**src/rtl/bus_slave_resp_pkg.sv**
```systemverilog
// Shared constants for the multiplier slave: register offsets, CTRL/STATUS bit positions
// and the FSM state encoding. Also used by bus-master code.
package bus_slave_resp_pkg;

   localparam logic [2:0] OffResultLo = 3'd0;
   localparam logic [2:0] OffResultHi = 3'd1;
   localparam logic [2:0] OffStatus   = 3'd2;
   localparam logic [2:0] OffOpcount  = 3'd3;
   localparam logic [2:0] OffOpa      = 3'd4;
   localparam logic [2:0] OffOpb      = 3'd5;
   localparam logic [2:0] OffCtrl     = 3'd6;

   localparam int unsigned CtrlStartBit   = 0;
   localparam int unsigned CtrlOpClearBit = 1;
   localparam int unsigned CtrlIntEnBit   = 2;

   localparam int unsigned StatBusyBit  = 0;
   localparam int unsigned StatDoneBit  = 1;
   localparam int unsigned StatIntEnBit = 2;

   localparam int unsigned NumIter = 32;

   typedef enum logic [1:0] {
      StIdle = 2'd0,
      StExec = 2'd1,
      StDone = 2'd2
   } state_t;

endpackage

```
**src/rtl/bus_slave_resp_mul32_seq.sv**
```systemverilog
// Sequential 32x32 unsigned shift-add multiplier, one partial product per step.
module mul32_seq
   import bus_slave_resp_pkg::*;
(
   input  logic        clk,
   input  logic        reset_n,
   input  logic        load,
   input  logic        step,
   input  logic        clear,
   input  logic [31:0] op_a,
   input  logic [31:0] op_b,
   output logic [63:0] product,
   output logic        done
);

   logic [63:0] mcand_q;
   logic [31:0] mplier_q;
   logic [63:0] acc_q;
   logic [5:0]  iter_q;

   always_ff @(posedge clk or negedge reset_n) begin
      if (!reset_n) begin
         mcand_q  <= '0;
         mplier_q <= '0;
         acc_q    <= '0;
         iter_q   <= '0;
      end else if (clear) begin
         acc_q  <= '0;
         iter_q <= '0;
      end else if (load) begin
         mcand_q  <= {32'h0, op_a};
         mplier_q <= op_b;
         acc_q    <= '0;
         iter_q   <= '0;
      end else if (step) begin
         acc_q    <= acc_q + (mplier_q[0] ? mcand_q : 64'h0);
         mcand_q  <= mcand_q << 1;
         mplier_q <= mplier_q >> 1;
         iter_q   <= iter_q + 6'd1;
      end
   end

   assign product = acc_q;
   // High during the final step so the owner can leave EXEC on the same edge it completes.
   assign done    = step && (iter_q == 6'(NumIter - 1));

endmodule

```
**src/rtl/bus_slave_resp.sv**
```systemverilog
// Memory-mapped slave that runs a sequential 32x32 multiply and raises a level interrupt
// when the 64-bit result is ready; reading OPCOUNT acknowledges it.
module bus_slave_resp
   import bus_slave_resp_pkg::*;
#(
   parameter logic [7:0] BASE = 8'h60
) (
   input  logic        clk,
   input  logic        reset_n,
   input  logic        S_sel,
   input  logic        S_wr,
   input  logic [7:0]  S_address,
   input  logic [31:0] S_din,
   output logic [31:0] S_dout,
   output logic        m_interrupt
);

   state_t      state_q, state_d;
   logic [31:0] opa_q, opb_q;
   logic [7:0]  opcount_q;
   logic        int_en_q, ack_q;
   logic [7:0]  rel_addr;
   logic [2:0]  off;
   logic        in_win, rd_any, rd_hit, wr_hit, ctrl_wr;
   logic        start, op_clear, launch, mul_step, mul_done;
   logic        busy, done_st;
   logic [63:0] product;
   logic [31:0] status, rd_data;

   // Wrapping subtraction makes the window check a single upper-bits test.
   assign rel_addr = S_address - BASE;
   assign in_win   = (rel_addr[7:3] == 5'd0);
   assign off      = rel_addr[2:0];
   assign rd_any   = S_sel && !S_wr;
   assign rd_hit   = rd_any && in_win;
   assign wr_hit   = S_sel && S_wr && in_win;
   assign ctrl_wr  = wr_hit && (off == OffCtrl);
   assign start    = ctrl_wr && S_din[CtrlStartBit];
   assign op_clear = ctrl_wr && S_din[CtrlOpClearBit];
   assign launch   = start && !op_clear && (state_q != StExec);
   assign mul_step = (state_q == StExec) && !op_clear;

   mul32_seq u_mul (
      .clk     (clk),
      .reset_n (reset_n),
      .load    (launch),
      .step    (mul_step),
      .clear   (op_clear),
      .op_a    (opa_q),
      .op_b    (opb_q),
      .product (product),
      .done    (mul_done)
   );

   always_ff @(posedge clk or negedge reset_n) begin
      if (!reset_n) state_q <= StIdle;
      else          state_q <= state_d;
   end

   always_comb begin
      state_d = state_q;
      if (op_clear) begin
         state_d = StIdle;
      end else begin
         unique case (state_q)
            StIdle:  if (start)    state_d = StExec;
            StExec:  if (mul_done) state_d = StDone;
            StDone:  if (start)    state_d = StExec;
            default:               state_d = StIdle;
         endcase
      end
   end

   always_comb begin
      busy        = (state_q == StExec);
      done_st     = (state_q == StDone);
      m_interrupt = done_st && int_en_q && !ack_q;
   end

   always_comb begin
      status               = 32'h0;
      status[StatBusyBit]  = busy;
      status[StatDoneBit]  = done_st;
      status[StatIntEnBit] = int_en_q;
      case (off)
         OffResultLo: rd_data = product[31:0];
         OffResultHi: rd_data = product[63:32];
         OffStatus:   rd_data = status;
         OffOpcount:  rd_data = {24'h0, opcount_q};
         OffOpa:      rd_data = opa_q;
         OffOpb:      rd_data = opb_q;
         default:     rd_data = 32'h0;
      endcase
   end

   always_ff @(posedge clk or negedge reset_n) begin
      if (!reset_n) begin
         S_dout    <= '0;
         opa_q     <= '0;
         opb_q     <= '0;
         opcount_q <= '0;
         int_en_q  <= 1'b0;
         ack_q     <= 1'b0;
      end else begin
         if (rd_any) S_dout <= rd_hit ? rd_data : 32'h0;
         if (wr_hit && off == OffOpa) opa_q <= S_din;
         if (wr_hit && off == OffOpb) opb_q <= S_din;
         // A clear leaves the interrupt enable as it was.
         if (ctrl_wr && !op_clear) int_en_q <= S_din[CtrlIntEnBit];
         if (state_q == StExec && state_d == StDone) opcount_q <= opcount_q + 8'd1;
         if (op_clear || launch)            ack_q <= 1'b0;
         else if (rd_hit && off == OffOpcount) ack_q <= 1'b1;
      end
   end

endmodule

```
**config.mk**
```make
export PLATFORM = asap7
export DESIGN_NAME = bus_slave_resp
export DESIGN_NICKNAME = d
export VERILOG_FILES = /design/src/rtl/bus_slave_resp_pkg.sv /design/src/rtl/bus_slave_resp_mul32_seq.sv /design/src/rtl/bus_slave_resp.sv
export SDC_FILE = /design/constraint.sdc
export NUM_CORES = 1
export LEC_CHECK = 0
export BUFFER_PORTS_ARGS = -buffer_cell BUFx4_ASAP7_75t_R
export CAP_MARGIN = 20
export CORE_MARGIN = 1.5
export CORE_UTILIZATION = 35
export CORNER = WC
export CTS_BUF_LIST = BUFx4_ASAP7_75t_R BUFx8_ASAP7_75t_R
export CTS_CLUSTER_DIAMETER = 50
export CTS_CLUSTER_SIZE = 40
export DETAILED_ROUTE_END_ITERATION = 7
export GPL_TIMING_DRIVEN = 0
export PLACE_DENSITY_LB_ADDON = 0.08
export SLEW_MARGIN = 0
export SYNTH_ARGS = -nofsm -noshare
export SYNTH_HDL_FRONTEND = slang
export SYNTH_SLANG_ARGS = --single-unit
```
**constraint.sdc**
```tcl
# times in ps, capacitances in fF
create_clock -name clk -period 765 [get_ports clk]
set_input_delay 0 -clock clk [delete_from_list [all_inputs] [get_ports clk]]
set_output_delay 0 -clock clk [all_outputs]
set_load 1 [all_outputs]
```
==> results of run 1 <==
## layout make-up
cell class / instances / area, um^2
Sequential cell: 274 / 104
Timing Repair Buffer: 281 / 24.2
Multi-Input combinational cell: 1795 / 203
Clock buffer: 10 / 1.75
Buffer: 248 / 20.1
Inverter: 180 / 7.87
Clock inverter: 2 / 0.190
Tap cell: 283 / 8.25
Fill cell: 4896 / 558
Tie cell: 274 / 12.0
## placed cells by master (no fill, tap or decap), types with 63 or more instances in the layout
cell type,Yosys,layout
NOR2x1,121,121
DFFASRHQNx1,274,274
XNOR2x2,109,109
OA21x2,84,84
OA211x2,63,63
AO21x1,249,246
OR3x1,122,122
TIEHIx1,1,274
OAI21x1,123,123
OA22x2,103,103
AOI21x1,68,68
AND3x1,79,77
OR2x2,182,182
INVx1,180,180
BUFx4,0,74
OR4x1,74,74
BUFx2,227,406
## metal layers
| layer | up-vias | GRT usage | part of all wire |
|---|---|---|---|
| M1 | 9906 | - | - |
| M7 | - | 0 | 0 |
| M5 | 2 | 0.0226 | 0.029 |
| M6 | 0 | 0 | 0 |
| M4 | 163 | 0.0246 | 0.078 |
| M2 | 16960 | 0.281 | 0.39 |
| M3 | 1744 | 0.255 | 0.50 |
## kinds of logic (layout without fill, tap and decap cells)
family                     count (synthesis)  after routing  synth area share
xor gates and xnor gates                 123            123            0.0594
adders and majority gates                 56             56            0.0221
AOI/OAI and AO/OA                        860            860             0.314
DFF                                      274            274             0.312
other                                      1            274          0.000132
and+or+nand+nor                          756            756             0.213
buffers and inverters                    428            721            0.0794
## metrics by stage
stage / instance area, um^2 / hold slack [ps] / util / TNS (ps)
final: 381 / 6.79 / 0.406 / -1.52
after CTS: 379 / 0.205 / 0.404 / -15.9
after detailed placement: 362 / -0.491 / 0.385 / -5771
after floorplan: 345 / -28.2 / - / 0
after global placement: 360 / 49.6 / 0.384 / -5847
after global routing: 381 / 1.63 / 0.406 / -20.4
## Yosys cell counts (all sizes together), types with 9 or more instances
library cell,instances
OR2,182
OR3,122
NAND2,20
MAJ,56
BUF,248
XNOR2,112
OAI22,35
INV,180
XOR2,11
OA21,84
OR5,59
AO21,249
OA211,63
OAI21,123
NOR2,121
AO211,23
AND3,79
OR4,74
AO33,46
NAND3,10
AND2,46
AO31,23
DFFASRHQN,274
AND4,32
OA22,103
AOI21,68
AO22,9
## registers in the layout (all words and copies together) (netlist names)
signal and count:
u_mul.mcand_q 64, u_mul.product 64, S_dout 32, opa_q 32, opb_q 32, u_mul.mplier_q 32
opcount_q 8, u_mul.iter_q 6, state_q 2, ack_q 1, int_en_q 1
## report_power, final
group	leakage [nW]	switching (mW)	total [mW]	internal, mW
logic	4440	0.0775	0.154	0.0720
clock network	36.2	0.102	0.139	0.0370
registers	672	0.00629	0.251	0.244
total	5150	0.186	0.544	0.353
## tightest hold or removal path, stage by stage
cell and delay (ps):
BUFx4 27, INVx1 12, AND4x1 25, BUFx2 27
NAND2x1 36, OAI21x1 18, AND2x2 29
## worst paths after layout
check | cells after the start | endpoint | start
max | 13 | u_mul.product[41]$_DFFE_PN0P_ | u_mul.mplier_q[0]$_DFFE_PN0P_
min | 7 | ack_q$_DFFE_PN0P_ | S_address[3]
max reg2reg | 13 | u_mul.product[41]$_DFFE_PN0P_ | u_mul.mplier_q[0]$_DFFE_PN0P_
min reg2reg | 1 | u_mul.mplier_q[10]$_DFFE_PN0P_ | u_mul.mplier_q[10]$_DFFE_PN0P_
max in group asynchronous | 9 | opb_q[1]$_DFFE_PN0P_ | reset_n
min in group asynchronous | 8 | u_mul.mcand_q[54]$_DFFE_PN0P_ | reset_n
## timing repair
item | in CTS | in global routing
setup buffers | 3 | 9
hold endpoints to repair | 269 | 0
pin swaps | 4 | 16
endpoints found under the setup margin | 63 | 40
hold buffers | 191 | 0
==> metrics, run 1 <==
first-pass GRT wire length=16,700 um; gr usage total=0.120; Clk pin slew, worst setup/hold paths=between 60 and 70 ps; Die Span Y=between 30 and 40 um; Avg Synthesized Cell Area=~0.13 um^2; Synth Register Bits=approximately 270; CTS max path bufs=3; row cnt=approximately 110; outcome=complete, but fails checks; Post-DRT Antenna Nets=0; sequential share of the synthesized area=0.312; Post-Layout Cell Count=approximately 3,300; CP bufs+invs=4; post-DP HPWL=~9300 um; Crit Path Class=reg2reg; Core ar.=about 940 um^2; top cells by area, synth=DFFASRHQNx1 (31%), AO21x1 (6.5%), XNOR2x2 (5.3%); Final setup viols=1; CTS Sinks=about 270; Total Power=544 uW; Slowest-stage cell, CP=DFFASRHQNx1; library cells used by synthesis=41; GR Overflow Total=0; Synth top area share=0.312; CTS Buf Count=10; final WL=12,000 um; synthesized area=333 um^2; CTS root buf=BUFx8; crit-path cells=BUFx6f > BUFx6f > BUFx6f > OR5x1 > AO33x2 > OR3x1 > AO31x2 > AND2x2 > OA211x2 > BUFx6f > XNOR2x2 > AO21x1 > OA21x2; Initial DRC Count=approximately 650; CTS tree=built; Final Critical Period=about 770 ps; total number of vias=about 29,000; Max Cap Viol=0; H-tree levels=1; endpoint class of the critical path=flip-flop; maximum clock frequency=1300 MHz; Crit Path Max Fanout=10; Initial Util=0.354; share of cells above drive strength 1=0.427; WP data required=around 870 ps; P_leak=~5200 nW; Final GP Congestion=between 0.6 and 0.7; Die X=around 34 um; pre-CTS WS=-150 ps; r2r setup slk=-2 ps; Startpoint Class=flip-flop; Most used DFF post-synth=DFFASRHQNx1; Warnings, synthesis=1; slew margin rel.=0.255; M4 Wirelength=~930 um; DR DRC count=0; HP Class=in2reg; CP most frequent cell=BUFx6f; failing checks=negative setup slack; vias in the first global route=roughly 25,000; Layout Area Growth over Synthesis=14.5%; slew of the pin with the lowest slew margin=239 ps; fin crit share=1.00; Worst path max stage delay=around 100 ps; Placed Cells=3,132; Pre-antenna DRT Iters=4; Mapped Cells=2,498; ant diodes=0; Worst Skew=between 15 and 20 ps; leading area contributor after synthesis=DFFASRHQNx1; vias per inst=roughly 8.6; WL/cell=between 3 and 4 um; Fin. Hold Viols=0; number of port buffers=75; worst setup margin=-1.52 ps; Synth async-reset ratio=1.00; Clock Latency Late Sink=roughly 130 ps; wl on M2=approximately 4700 um; worst ir drop on vdd=between 1000 and 1500 uV; largest net degree at the start of global routing=between 80 and 90; Pins Over Slew Limit=0; unrepaired setup endpoints after global routing=true; CP delay by family, top=compound AO/OA/AOI/OAI gates; Worst Path Arrival=just under 900 ps; I/O Pins=77; M3 wire len=just over 6000 um; die area=~1100 um^2; fin nets=slightly above 3,000; Pwr Density=1430 nW/um^2
Note: power is estimated with default switching activity, not from simulation.
==> run 2: changes to the inputs <==
- SKIP_CTS_REPAIR_TIMING: default -> 1
==> metrics, run 2 (synthesized netlist as in run 1, its figures left out) <==
die area=~1100 um^2; fin nets=~3,100; Crit Path Max Fanout=10; failing checks=negative setup slack; I/O Pins=77; row cnt=113; WP data required=just under 900 ps; Crit Path Class=reg2reg; DR DRC count=0; Max Cap Viol=0; Final Critical Period=~770 ps; Startpoint Class=flip-flop; outcome=complete, but fails checks; first-pass GRT wire length=16,400 um; fin crit share=1.00; Worst Path Arrival=approximately 870 ps; Worst Skew=15.8 ps; final WL=~12,000 um; Placed Cells=3,132; H-tree levels=1; Pins Over Slew Limit=0; HP Class=in2reg; Post-DRT Antenna Nets=0; slew of the pin with the lowest slew margin=around 250 ps; Post-Layout Cell Count=between 3,000 and 4,000; Clk pin slew, worst setup/hold paths=between 50 and 60 ps; largest net degree at the start of global routing=89; CTS Buf Count=10; Clock Latency Late Sink=approximately 130 ps; CTS max path bufs=3; Fin. Hold Viols=0; Pre-antenna DRT Iters=4; unrepaired setup endpoints after global routing=true; total number of vias=29,002; worst ir drop on vdd=around 1300 uV; Final GP Congestion=around 0.63; Layout Area Growth over Synthesis=14.4%; Initial Util=0.354; ant diodes=0; CTS Sinks=about 270; Register Area=roughly 100 um^2; P_leak=between 5000 and 6000 nW; Pwr Density=roughly 1400 nW/um^2; share of cells above drive strength 1=0.426; gr usage total=0.119; endpoint class of the critical path=flip-flop; slew margin rel.=0.223; Fill cells=4,911; post-DP HPWL=roughly 9300 um; CTS tree=built; pre-CTS WS=-150 ps; Final setup viols=1; area of the multi-input gates=203 um^2; GR Overflow Total=0; CTS root buf=BUFx8; vias per inst=around 8.7; commonest cells after routing, fill and taps aside=BUFx2 (407), DFFASRHQNx1 (274), TIEHIx1 (274); Core ar.=~940 um^2; WL/cell=3.61 um; worst setup margin=-1.25 ps; number of port buffers=75; Die X=approximately 34 um; vias in the first global route=~24,000; Die Span Y=roughly 34 um; maximum clock frequency=approximately 1300 MHz; most common cell after layout, fill and taps aside=BUFx2; Initial DRC Count=653
[run 2: power breakdown]
part | leakage (nW) | internal (mW) | switching [mW]
combinational | 4440 | 0.0714 | 0.0775
clock | 36.2 | 0.0370 | 0.103
sequential | 672 | 0.244 | 0.00631
[run 2: routing by layer]
metal	routed length, um	vias to the layer above	GRT usage
M1	-	9900	-
M2	4670	16976	0.277
M3	6020	1925	0.252
M4	981	199	0.0255
M5	384	2	0.0205
M6	1	0	0
M7	0	-	0
[run 2: worst max-delay path, cell delays in order (launching register included)]
cell	delay (ps)
DFFASRHQNx1	104
BUFx6f	40
BUFx6f	38
BUFx6f	39
OR5x1	80
AO33x2	70
OR3x1	65
AO31x2	38
AND2x2	44
OA211x2	67
BUFx6f	35
XNOR2x2	47
AO21x1	29
OA21x2	30
[run 2: worst paths after layout]
check                                                    start                        endpoint  slack [ps]  cells after the start
worst min register to register  u_mul.mplier_q[10]$_DFFE_PN0P_  u_mul.mplier_q[10]$_DFFE_PN0P_          79                      1
min in group asynchronous                              reset_n   u_mul.product[30]$_DFFE_PN0P_          24                      8
max in group asynchronous                              reset_n            opa_q[7]$_DFFE_PN0P_         498                     10
worst max-delay path             u_mul.mplier_q[0]$_DFFE_PN0P_   u_mul.product[41]$_DFFE_PN0P_          -1                     13
worst min-delay path                                 S_din[27]           opb_q[27]$_DFFE_PN0P_           6                      6
worst max register to register   u_mul.mplier_q[0]$_DFFE_PN0P_   u_mul.product[41]$_DFFE_PN0P_          -1                     13
[run 2: area by class of cell]
cell class,instances,share of cell area
inverter,180,0.0207
tap,283,0.0217
buffer,248,0.0529
timing repair buffer,278,0.0630
clock inverter,2,0.000498
sequential,274,0.273
tie,274,0.0315
multi-input combinational,1795,0.532
clock buffer,10,0.00460
[run 2: metrics by stage]
stage / total power [mW] / util / hold WS (ps) / TNS [ps] / cell area, um^2
2_1_floorplan: 0.359 / - / -28.2 / 0 / 345
3_3_place_gp: 0.395 / 0.384 / 49.6 / -5847 / 360
3_5_place_dp: 0.395 / 0.385 / -0.491 / -5771 / 362
4_1_cts: 0.531 / 0.387 / -157 / -6401 / 364
5_1_grt: 0.561 / 0.405 / 0.129 / -42.6 / 381
6_report: 0.544 / 0.405 / 6.36 / -1.25 / 381
